[config.mk]
export PLATFORM = ihp-sg13g2
export DESIGN_NAME = adder_pipe_dly
export DESIGN_NICKNAME = d
export VERILOG_FILES = /design/src/rtl/adder_pipe_dly.sv
export SDC_FILE = /design/constraint.sdc
export NUM_CORES = 1
export LEC_CHECK = 0
export ABC_AREA = 0
export BUFFER_PORTS_ARGS = -buffer_cell sg13g2_buf_2
export CAP_MARGIN = 15
export CORE_AREA = 20 20 83 86
export CTS_CLUSTER_DIAMETER = 100
export DETAILED_ROUTE_END_ITERATION = 8
export DIE_AREA = 0 0 103 106
export GPL_TIMING_DRIVEN = 0
export PLACE_DENSITY = 0.76
export REMOVE_ABC_BUFFERS = 1
export SYNTH_ARGS = -nofsm -noshare
export SYNTH_HDL_FRONTEND = slang
export SYNTH_SLANG_ARGS = --single-unit
export TNS_END_PERCENT = 30
[constraint.sdc]
create_clock -name clk -period 0.8 [get_ports clk]
set_input_delay 0.12 -clock clk [delete_from_list [all_inputs] [get_ports clk]]
set_output_delay 0.12 -clock clk [all_outputs]
set_load 0.005 [all_outputs]
[src/rtl/adder_pipe_dly.sv]
// Fixed-latency adder pipeline: {co,sum} = a + b + ci, carried through LATENCY
// register stages with valid/ready flow control and bubble collapsing.
module adder_pipe_dly #(
  parameter int WIDTH   = 4,
  parameter int LATENCY = 3
) (
  input  logic             clk,
  input  logic             rst_n,
  input  logic             in_valid,
  output logic             in_ready,
  input  logic [WIDTH-1:0] a,
  input  logic [WIDTH-1:0] b,
  input  logic             ci,
  output logic             out_valid,
  input  logic             out_ready,
  output logic [WIDTH-1:0] sum,
  output logic             co,
  output logic             busy
);

  localparam int DW = WIDTH + 1;

  logic [LATENCY-1:0] valid_q;
  logic [LATENCY-1:0] valid_d;
  logic [LATENCY-1:0] adv_s;
  logic [DW-1:0]      data_q [LATENCY];
  logic [DW-1:0]      data_d [LATENCY];
  logic [DW-1:0]      add_s;
  logic               busy_q;

  function automatic logic [DW-1:0] add_fn(input logic [WIDTH-1:0] x,
                                           input logic [WIDTH-1:0] y,
                                           input logic             c);
    return {1'b0, x} + {1'b0, y} + {{WIDTH{1'b0}}, c};
  endfunction

  // Stage i may load unless it and every stage downstream of it are full
  // while the consumer is stalling.
  always_comb begin
    logic full_v;
    adv_s = '0;
    for (int i = 0; i < LATENCY; i++) begin
      full_v = 1'b1;
      for (int j = i; j < LATENCY; j++) begin
        full_v = full_v & valid_q[j];
      end
      adv_s[i] = !full_v || out_ready;
    end
  end

  // Next-state for every stage; operands are only sampled on an accepted transfer.
  always_comb begin
    add_s   = add_fn(a, b, ci);
    valid_d = valid_q;
    data_d  = data_q;
    if (adv_s[0]) begin
      valid_d[0] = in_valid;
      data_d[0]  = in_valid ? add_s : data_q[0];
    end else begin
      valid_d[0] = valid_q[0];
      data_d[0]  = data_q[0];
    end
    for (int i = 1; i < LATENCY; i++) begin
      if (adv_s[i]) begin
        valid_d[i] = valid_q[i-1];
        data_d[i]  = valid_q[i-1] ? data_q[i-1] : data_q[i];
      end else begin
        valid_d[i] = valid_q[i];
        data_d[i]  = data_q[i];
      end
    end
  end

  // Pipeline registers; reset discards every in-flight result.
  always_ff @(posedge clk or negedge rst_n) begin
    if (!rst_n) begin
      valid_q <= '0;
      busy_q  <= 1'b0;
      for (int i = 0; i < LATENCY; i++) begin
        data_q[i] <= '0;
      end
    end else begin
      valid_q <= valid_d;
      data_q  <= data_d;
      busy_q  <= |valid_d;
    end
  end

  assign in_ready  = adv_s[0];
  assign out_valid = valid_q[LATENCY-1];
  assign sum       = data_q[LATENCY-1][WIDTH-1:0];
  assign co        = data_q[LATENCY-1][WIDTH];
  assign busy      = busy_q;

endmodule

Word-level counts from Yosys, hierarchy flattened
Cells that the tools add are included.
{"block": "word_totals", "reg_bits": 19, "input_bits": 13, "out_inout_bits": 8, "word_cells": 23}
{"block": "classes", "add_sub_neg": 2, "mux": 3, "bitwise": 3, "n_reduce_logical": 10}
{"op": "2-bit AND reduction", "count": 3}
{"op": "4-bit by 4-bit adder with 5-bit output", "count": 1}
{"op": "5-bit by 1-bit adder with 5-bit output", "count": 1}
{"op": "1-bit bitwise AND", "count": 3}
{"op": "1-bit zero test", "count": 3}
{"op": "1-bit logical OR", "count": 3}
{"op": "1-bit two-way mux", "count": 3}
{"op": "3-bit OR reduction", "count": 1}

Logic depth before layout (Yosys ltp)
Gate-level depths: netlist of run 1.
{"block": "depth", "depth_word": 6, "ltp_mapped": 5, "ltp_nobuf": 5}

Worst setup path before layout of run 1
No wires, ideal clock.
{"block": "synth_path", "path_type": "register to register", "startpoint": "reg valid_q[2]", "endpoint": "reg data_q[14] in the netlist's numbering", "setup_time_ps": 127, "arrival_ps": 733, "required_time_ps": 673, "setup_slack_ps": -60, "stages_incl_launch_ff": 6, "n_path_buf": 0, "period_less_slack_ps": 860, "path_cell_list": "dfrbpq_1 nor2b_2 nand3_1 nand2_2 a221oi_1 nand3b_1"}
{"block": "synth_between", "elab_chain_cells": 4}
{"item": "start, declared", "line_no": "23", "source": "logic [LATENCY-1:0] valid_q;"}
{"item": "start signal, assigned", "line_no": "83", "source": "valid_q <= valid_d;"}
{"item": "1-bit bitwise AND", "line_no": "45", "source": "full_v = full_v & valid_q[j];"}
{"item": "1-bit zero test", "line_no": "47", "source": "adv_s[i] = !full_v || out_ready;"}
{"item": "1-bit logical OR", "line_no": "47"}
{"item": "net in_ready", "line_no": "10", "source": "output logic in_ready,"}
{"item": "2-bit AND reduction (no line)"}
{"item": "end signal, assigned", "line_no": "84", "source": "data_q <= data_d;"}
{"item": "end, declared", "line_no": "26", "source": "logic [DW-1:0] data_q [LATENCY];"}
The timed path passes the listed nets, and every way through them passes these cells.
A chain may end at the register's enable or synchronous reset.

Worst setup path after layout of run 1
{"block": "layout_path", "startpoint": "reg valid_q[2]", "endpoint": "out in_ready"}
{"block": "layout_between", "elab_chain_cells": 3}
{"item": "1-bit bitwise AND", "line_no": "45"}
{"item": "1-bit zero test", "line_no": "47"}
{"item": "1-bit logical OR", "line_no": "47"}
{"item": "end, declared", "line_no": "10"}
Every way passes these cells.

==> results.py, run 1 <==
metrics = {
    "run_status": {
        "status": "finished with violations",
        "violations": "setup timing",
    },
    "clock_tree": {
        "htreeDepth": 2,
        "cts_buffers": 5,
        "clk_pin_slew_ns": 0.06,
        "cts_tree": "done",
        "clk_path_buf_depth": 2,
        "ctsHoldBuffers": 0,
        "clock_latency_ns": 0.18,
        "root_buffer": "buf_2",
        "cts.sinks": 19,
    },
    "critical_path": {
        "end_kind": "output port",
        "crit_fanout": 2,
        "worstSetupStartpointType": "flip-flop",
        "r2r_setup_slack_ns": -0.06,
        "worstSetupPathType": "flip-flop to output port",
        "critical_path_arrival_ns": 0.74,
        "required_ns": 0.68,
    },
    "placed_design": {
        "place_inst": 99,
        "postPlaceCellArea_sq_um": 1790,
        "io_buffer_count": 20,
        "dp_hpwl_mm": 1.98,
        "pre_cts_slack_ns": -0.257,
        "gp_congestion": 0.547,
    },
    "yosys": {
        "ys_ff_latch": 19,
        "synth_warnings": 1,
        "synthDominantCellAreaShare_pct": 57.9,
        "synth_area_leaders": "dfrbpq_1 58%, mux2_1 11%, nand2_1 4.5%",
        "synthesis.area_sq_um": 1610,
        "synthCells": 79,
        "synth_area_leader_cell": "dfrbpq_1",
        "yosysUniqueCellTypes": 21,
        "avgSynthCellArea_sq_um": 20.3,
        "ys_seq_area_share_pct": 57.9,
    },
    "routing": {
        "drt_iter0_drc": 25,
        "totalWireLength_mm": 2.52,
        "via_per_inst": 5.47,
        "wire_per_inst_um": 22.9,
        "vias": 602,
        "drc": 0,
        "firstDrtPassIters": 4,
        "ant_nets": 0,
    },
    "timing": {
        "fin_skew_ns": 0.00519,
        "clock.fmax_mhz": 1160,
        "slew_violations": 0,
        "min_period_ns": 0.860,
        "report.final.hold_viol_count": 0,
        "drv_fanout": 0,
        "rsz0062_at_grt": "yes",
        "fin_crit_sh_pct": 107,
        "tightest_slew_ns": 0.206,
        "slew_headroom_pct": 91.8,
        "setup_viol": 16,
        "fin_ws_ns": -0.0596,
    },
    "grt": {
        "grt_max_degree": 9,
        "grt_pass1_wl_mm": 4.15,
        "use_metal2_pct": 9.56,
        "globalRouteOverflowTotal": 0,
        "metal3_usage_pct": 5.50,
        "antenna_found_initial": 0,
        "grt-busiest-layer": "Metal2",
        "use_metal4_pct": 0,
        "gr-usage-all-layers_pct": 3.61,
        "grt_pass1_vias": 671,
    },
    "power_and_ir_drop": {
        "ir_worst_vdd_v": 0.0138,
        "p_seq_share_pct": 70.0,
        "p_switching_mw": 0.430,
        "p_comb_share_pct": 16.8,
        "power_frac_clock_pct": 13.2,
        "internal_power_mw": 1.98,
        "power_mw": 2.41,
        "power_leakage_nw": 128,
        "p_per_area_nw_per_um2": 1260,
        "swShare_pct": 17.8,
    },
    "cells_and_area": {
        "final_core_util_pct": 50.9,
        "fin_area_sq_um": 1920,
        "syn_to_final_growth_pct": 19.5,
        "finalNetCount": 124,
        "instances_no_fill": 110,
        "drive_gt1_share_pct": 33.6,
        "antenna_cells": 0,
    },
    "floorplan": {
        "io_pins": 21,
        "die_width_um": 103,
        "fp.dieArea_sq_um": 10900,
        "tap_cells": 0,
        "rows": 16,
        "fp.dieH_um": 106,
        "initial_core_util_pct": 42.6,
        "core-area_sq_um": 3770,
    },
    "hold_path": {
        "hold_path_class": "primary input to flip-flop",
    },
    "flow_run": {
        "drv_cap": 0,
    },
}
[critical path, cell delays in order, from the launching register on]
cell	delay [ns]
dfrbpq_1	0.19
nor2b_2	0.10
nand3_1	0.10
buf_1	0.10
buf_2	0.08
[registers in the layout (all words and copies together) (netlist names)]
register / cells
busy: 1
valid_q: 3
co: 1
sum: 4
data_q: 10
[repair_timing]
item,CTS,global route
setup buffers,6,0
resized for setup,10,1
endpoints found under the setup margin,11,17
pin swaps,4,0
gates cloned,0,0
[routing by layer]
| layer | up-vias | wire length (um) |
|---|---|---|
| Metal2 | 250 | 1350 |
| Metal5 | - | 0 |
| Metal3 | 6 | 1150 |
| Metal4 | 0 | 17 |
| Metal1 | 346 | - |
[area by class of cell]
cell class / instances / area (sq um)
fillers: 211 / 1850
repair buffers: 29 / 265
clock inverters: 1 / 5.44
flip-flops and latches: 19 / 931
multi-input cells: 54 / 664
clock buffers: 5 / 45.4
inverters: 2 / 10.9
[power by group through the flow]
stage | clock (mW) | combinational (mW) | sequential [mW]
detailed placement | 0 | 0.387 | 1.71
CTS | 0.331 | 0.415 | 1.70
global route | 0.361 | 0.451 | 1.71
global placement | 0 | 0.368 | 1.70
floorplan | 0 | 0.214 | 1.69
finish | 0.318 | 0.406 | 1.69
[cell usage after synthesis]
library cell / count
or3_1: 1
nand3b_1: 1
xnor2_1: 5
nand2b_1: 3
and2_1: 1
nor2_1: 1
nand3_1: 1
a21o_1: 1
or2_1: 1
nand2_2: 1
dfrbpq_1: 19
mux2_1: 10
nor2b_2: 2
nand2_1: 10
inv_1: 2
xor2_1: 3
a21oi_1: 3
nand4_1: 1
o21ai_1: 7
buf_1: 4
a221oi_1: 2
[layout by cell type (no fill, tap or decap), types with 3 or more instances in the layout]
cell       n
xnor2_1    5
mux2_1    10
nand2_2    7
buf_1      7
dfrbpq_1  19
xor2_1     3
a21oi_1    3
buf_2     26
inv_1      3
o21ai_1    7
nand2_1    4
[path summary, 6_finish.rpt]
path	startpoint	to	cells past startpoint
min	in_valid	valid_q[0]	2
min in group asynchronous	rst_n	data_q[7]	2
max in group asynchronous	rst_n	sum[3]	3
max	valid_q[2]	in_ready	4
max reg2reg	valid_q[2]	data_q[14]	7
min reg2reg	data_q[13]	data_q[13]	2
[cells by family (layout without fill, tap and decap cells)]
group	count (synthesis)	after routing	synth area share, %
simple gates	23	23	12.9
xor+xnor	8	8	7.22
flops	19	19	57.9
compound gates	13	13	8.24
buf+inv	6	37	2.48
mux	10	10	11.3
[through the flow]
stage                     TNS, ns  hold WS [ns]
final                      -0.294         0.125
after global routing        -1.56         0.124
after CTS                  -0.708         0.112
after detailed placement    -1.08         0.276
after global placement     -0.609         0.272
after floorplan            -0.116         0.217
(Power assumes the default switching activity.)
==> run 2, diff against run 1 <==
--- a/config.mk
+++ b/config.mk
@@ -15,6 +15,7 @@
 export GPL_TIMING_DRIVEN = 0
 export PLACE_DENSITY = 0.76
 export REMOVE_ABC_BUFFERS = 1
+export SKIP_LAST_GASP = 1
 export SYNTH_ARGS = -nofsm -noshare
 export SYNTH_HDL_FRONTEND = slang
 export SYNTH_SLANG_ARGS = --single-unit
==> run 2 against run 1 <==
Net effect:
- sequential share of layout area up 0.18 points
- combinational power down 1%
- critical path depth unchanged
- the flow still finishes with violations (setup timing)
- final area down 0.38%
- critical path type unchanged
- setup slack about the same
==> results.py, run 2 (synthesized netlist as in run 1, its figures left out) <==
metrics = {
    "placed_design": {
        "io_buffer_count": 20,
        "dp_hpwl_mm": 1.98,
        "gp_congestion": 0.547,
    },
    "timing": {
        "holdWs_ns": 0.124,
        "report.final.hold_viol_count": 0,
        "rsz0062_at_grt": "yes",
        "slew_headroom_pct": 91.8,
        "drv_fanout": 0,
        "min_period_ns": 0.860,
        "clock.fmax_mhz": 1160,
        "fin_skew_ns": 0.00514,
        "slew_violations": 0,
        "setup_viol": 16,
        "tightest_slew_ns": 0.206,
        "fin_crit_sh_pct": 107,
        "fin_ws_ns": -0.0599,
    },
    "routing": {
        "wl_metal3_mm": 1.15,
        "totalWireLength_mm": 2.52,
        "vias": 597,
        "top_layer": "Metal4",
        "firstDrtPassIters": 4,
        "drc": 0,
        "wire_per_inst_um": 22.7,
        "wl_metal2_mm": 1.36,
        "drt_iter0_drc": 29,
        "metal4WireLength_um": 9,
        "ant_nets": 0,
        "via_per_inst": 5.38,
    },
    "clock_tree": {
        "clk_pin_slew_ns": 0.06,
        "cts_tree": "done",
        "cts_buffers": 5,
        "clk_path_buf_depth": 2,
        "cts.sinks": 19,
        "clock_latency_ns": 0.18,
        "root_buffer": "buf_2",
        "htreeDepth": 2,
    },
    "power_and_ir_drop": {
        "ir_worst_vdd_v": 0.0138,
        "power_leakage_nw": 127,
        "power_mw": 2.41,
        "p_per_area_nw_per_um2": 1260,
    },
    "critical_path": {
        "end_kind": "output port",
        "crit_fanout": 2,
        "worstPathCellList": "nor2b_2, nand3_1, buf_1, buf_2",
        "path_buf_inv": 2,
        "worstSetupStartpointType": "flip-flop",
        "crit_path_top_delay_cell": "dfrbpq_1",
        "required_ns": 0.68,
        "cpPeakStageDelay_ns": 0.19,
        "path_delay_family": "simple AND/OR/NAND/NOR gates",
        "critical_path_arrival_ns": 0.74,
        "worstSetupPathType": "flip-flop to output port",
    },
    "cells_and_area": {
        "syn_to_final_growth_pct": 19.1,
        "final_cell_mix": "25 x buf_2, 19 x dfrbpq_1, 10 x mux2_1, 9 x buf_1, 7 x o21ai_1",
        "layout_commonest_cell": "buf_2",
        "finalNetCount": 125,
        "largest_register_ffs": 10,
        "antenna_cells": 0,
        "drive_gt1_share_pct": 29.7,
        "largest_register": "data_q",
    },
    "floorplan": {
        "tap_cells": 0,
        "initial_core_util_pct": 42.6,
        "rows": 16,
        "core-area_sq_um": 3770,
        "fp.dieArea_sq_um": 10900,
        "die_width_um": 103,
        "fp.dieH_um": 106,
        "io_pins": 21,
    },
    "grt": {
        "globalRouteOverflowTotal": 0,
        "gr-usage-all-layers_pct": 3.61,
        "antenna_found_initial": 0,
        "grt_pass1_wl_mm": 4.15,
        "grt_max_degree": 9,
        "grt_pass1_vias": 671,
    },
    "run_status": {
        "violations": "setup timing",
        "status": "finished with violations",
    },
    "hold_path": {
        "hold_path_class": "primary input to flip-flop",
    },
    "flow_run": {
        "drv_cap": 0,
    },
}
## run 2: changes by cell type in the layout (fill, tap and decap cells not counted), sizes merged
cell  change
buf       +1
## run 2: timing repair
item                       in CTS  in global routing
resized for setup               5                  2
hold buffers                    0                  0
setup buffers                   6                  0
hold endpoints to repair        0                  0
pin swaps                       2                  0
setup endpoints to repair      11                 17
## run 2: metal layers
layer / vias up / GRT usage (%)
Metal5: - / 0
Metal3: 2 / 5.50
Metal4: 0 / 0
Metal2: 247 / 9.56
Metal1: 348 / -
## run 2: worst paths after layout
check / slack (ns) / cells past startpoint / to / from
min in group asynchronous: 0.33 / 2 / data_q[7] / rst_n
max in group asynchronous: 0.28 / 3 / sum[3] / rst_n
max: -0.06 / 4 / in_ready / valid_q[2]
min: 0.12 / 2 / valid_q[0] / in_valid
min reg2reg: 0.29 / 2 / data_q[13] / data_q[13]
max reg2reg: -0.06 / 7 / data_q[14] / valid_q[2]
## run 2: where the power goes
part	switching, mW	internal [mW]
Clock	0.190	0.128
Sequential	0.0840	1.60
Combinational	0.153	0.249
Total	0.426	1.98
## run 2: layout make-up
cell class / instances / area, sq um
Fill cell: 216 / 1860
Inverter: 2 / 10.9
Multi-Input combinational cell: 54 / 651
Clock inverter: 1 / 5.44
Timing Repair Buffer: 30 / 270
Clock buffer: 5 / 45.4
Sequential cell: 19 / 931
## run 2: metrics by stage
step                worst slack [ns]  setup TNS (ns)  area, sq um  util [%]  instances
floorplan                    -0.0601          -0.116         1580         -         75
global placement              -0.153          -0.609         1760      46.6         95
detailed placement            -0.257           -1.08         1790      47.4         99
CTS                           -0.104           -1.03         1910      50.5        111
global route                  -0.160           -1.92         1910      50.7        111
finish                       -0.0599          -0.536         1910      50.7        111
==> run 3, diff against run 2 <==
--- a/config.mk
+++ b/config.mk
@@ -5,7 +5,7 @@
 export SDC_FILE = /design/constraint.sdc
 export NUM_CORES = 1
 export LEC_CHECK = 0
-export ABC_AREA = 0
+export ABC_AREA = 1
 export BUFFER_PORTS_ARGS = -buffer_cell sg13g2_buf_2
 export CAP_MARGIN = 15
 export CORE_AREA = 20 20 83 86
@@ -13,7 +13,7 @@
 export DETAILED_ROUTE_END_ITERATION = 8
 export DIE_AREA = 0 0 103 106
 export GPL_TIMING_DRIVEN = 0
-export PLACE_DENSITY = 0.76
+export PLACE_DENSITY = 0.74
 export REMOVE_ABC_BUFFERS = 1
 export SKIP_LAST_GASP = 1
 export SYNTH_ARGS = -nofsm -noshare
==> run 3 against run 2 <==
Net effect:
- the run still ends with setup timing unresolved
- maximum frequency rose by 2.2%
- synthesized cell count is 13% higher
- first-iteration DRC count fell by 76%
- final area stayed put
- register-to-register slack gained 0.05 ns
- wire length decreased by 11%
- non-clock buffer count shrank 1
- power down 3.0%
- utilization stayed put
- largest power group unchanged
- highest routed layer is now Metal3
==> results.py, run 3 <==
metrics = {
    "yosys": {
        "synth_area_leaders": "dfrbpq_1 58%, mux2_1 7.9%, nand2_1 7.2%",
        "synth_warnings": 1,
        "ys_seq_area_share_pct": 58.0,
        "avgSynthCellArea_sq_um": 18.0,
        "yosysUniqueCellTypes": 16,
        "synth_common_cells": "19 x dfrbpq_1, 16 x nand2_1, 9 x inv_1",
        "synthDominantCellAreaShare_pct": 58.0,
        "synthesis.area_sq_um": 1610,
        "synthCells": 89,
        "ys_ff_latch": 19,
        "synth_area_leader_cell": "dfrbpq_1",
        "synth-main-ff-cell": "dfrbpq_1",
        "yosysMostFrequentCell": "dfrbpq_1",
    },
    "hold_path": {
        "holdPathStages": 3,
        "min_to": "valid_q[0]",
        "hold_path_class": "primary input to flip-flop",
        "min_from": "in_valid",
    },
    "critical_path": {
        "worstSetupStartpointType": "flip-flop",
        "required_ns": 0.68,
        "r2r_cells": 4,
        "worstSetupPathType": "flip-flop to output port",
        "r2r_setup_slack_ns": -0.01,
        "r2r-end": "data_q[7]",
        "reg2reg_from": "valid_q[2]",
        "end_kind": "output port",
        "crit_fanout": 3,
        "critical_path_arrival_ns": 0.72,
    },
    "routing": {
        "firstDrtPassIters": 3,
        "drt_iter0_drc": 7,
        "wire_per_inst_um": 18.8,
        "totalWireLength_mm": 2.25,
        "vias": 603,
        "via_per_inst": 5.03,
        "ant_nets": 0,
        "drc": 0,
    },
    "timing": {
        "setup_viol": 4,
        "slew_headroom_pct": 91.3,
        "report.final.hold_viol_count": 0,
        "tightest_slew_ns": 0.219,
        "min_period_ns": 0.841,
        "fin_ws_ns": -0.0410,
        "rsz0062_at_grt": "yes",
        "slew_violations": 0,
        "fin_crit_sh_pct": 105,
        "clock.fmax_mhz": 1190,
        "drv_fanout": 0,
        "fin_skew_ns": 0.00407,
    },
    "power_and_ir_drop": {
        "power_mw": 2.33,
        "ir_worst_vdd_v": 0.00693,
        "power_leakage_nw": 126,
        "p_per_area_nw_per_um2": 1220,
    },
    "placed_design": {
        "gp_congestion": 0.525,
        "pre_cts_slack_ns": -0.148,
        "dp_hpwl_mm": 1.78,
        "io_buffer_count": 20,
    },
    "grt": {
        "antenna_found_initial": 0,
        "globalRouteOverflowTotal": 0,
        "grt_max_degree": 9,
        "grt_pass1_vias": 687,
        "gr-usage-all-layers_pct": 3.25,
        "grt_pass1_wl_mm": 3.85,
    },
    "clock_tree": {
        "cts_buffers": 5,
        "htreeDepth": 2,
        "root_buffer": "buf_2",
        "cts.sinks": 19,
        "clock_latency_ns": 0.18,
        "clk_path_buf_depth": 2,
        "ctsHoldBuffers": 0,
        "cts_tree": "done",
        "clk_pin_slew_ns": 0.06,
    },
    "cells_and_area": {
        "largest_register_ffs": 10,
        "drive_gt1_share_pct": 35.8,
        "antenna_cells": 0,
        "syn_to_final_growth_pct": 19.2,
        "largest_register": "data_q",
        "finalNetCount": 134,
        "layout_commonest_cell": "buf_2",
        "final_cell_mix": "25 x buf_2, 18 x dfrbpq_1, 14 x nand2_1, 10 x nand2_2",
    },
    "flow_run": {
        "drv_cap": 0,
    },
    "floorplan": {
        "core-area_sq_um": 3770,
        "rows": 16,
        "io_pins": 21,
        "fp.dieH_um": 106,
        "initial_core_util_pct": 42.5,
        "tap_cells": 0,
        "die_width_um": 103,
        "fp.dieArea_sq_um": 10900,
    },
    "run_status": {
        "status": "finished with violations",
        "violations": "setup timing",
    },
}
[run 3: through the flow]
stage               hold slack [ns]  instance area [sq um]  instances  utilization, %  setup TNS [ns]
floorplan                     0.217                   1580         85               -               0
global placement              0.277                   1760        105            46.6         -0.0605
detailed placement            0.286                   1790        109            47.4          -0.640
CTS                           0.138                   1880        118            49.8          -0.109
global route                  0.145                   1910        120            50.7          -0.734
finish                        0.138                   1910        120            50.7         -0.0830
[run 3: where the power goes]
part,switching [mW],internal (mW)
registers,0.0724,1.56
clock network,0.184,0.128
logic,0.168,0.219
total,0.424,1.91
[run 3: cell type report]
class / count / area, sq um
multi-input cells: 56 / 593
flip-flops and latches: 19 / 933
fillers: 226 / 1860
repair buffers: 29 / 263
clock buffers: 5 / 45.4
inverters: 10 / 74.4
clock inverters: 1 / 5.44
[run 3: logic make-up (layout without fill, tap and decap cells)]
kind of cell	Yosys count	after routing	synth area share, %
simple gates	37	37	20.1
flops	19	19	58.0
buf+inv	14	45	5.54
compound gates	7	7	3.95
mux	7	7	7.91
xor+xnor	5	5	4.52
[run 3: how the worst max path moves through the flow]
stage	from	endpoint	slack, ns	cells after the start
finish	valid_q[2]	in_ready	-0.04	4
global route	valid_q[2]	in_ready	-0.10	4
CTS	valid_q[1]	in_ready	-0.05	4
detailed placement	out_ready	data_q[14]	-0.15	9
global placement	ci	data_q[14]	-0.04	11
floorplan	valid_q[2]	data_q[14]	0.05	6
[run 3: metal layers]
metal	vias to the layer above	wire, um	share of wire, %	global-route usage [%]
Metal1	355	-	-	-
Metal2	248	1110	49	7.54
Metal3	0	1150	51	5.69
Metal4	0	0	0	0
Metal5	-	0	0	0
[run 3: repair_timing]
item,in CTS,in global routing
hold endpoints to repair,0,0
pin swaps,2,3
endpoints found under the setup margin,9,15
gates resized for setup,5,5
setup buffers,3,2
[run 3: critical path: stages (launching register included)]
cell      delay [ns]
dfrbpq_2        0.20
nand3_1         0.13
nor2_2          0.10
inv_2           0.04
buf_2           0.07
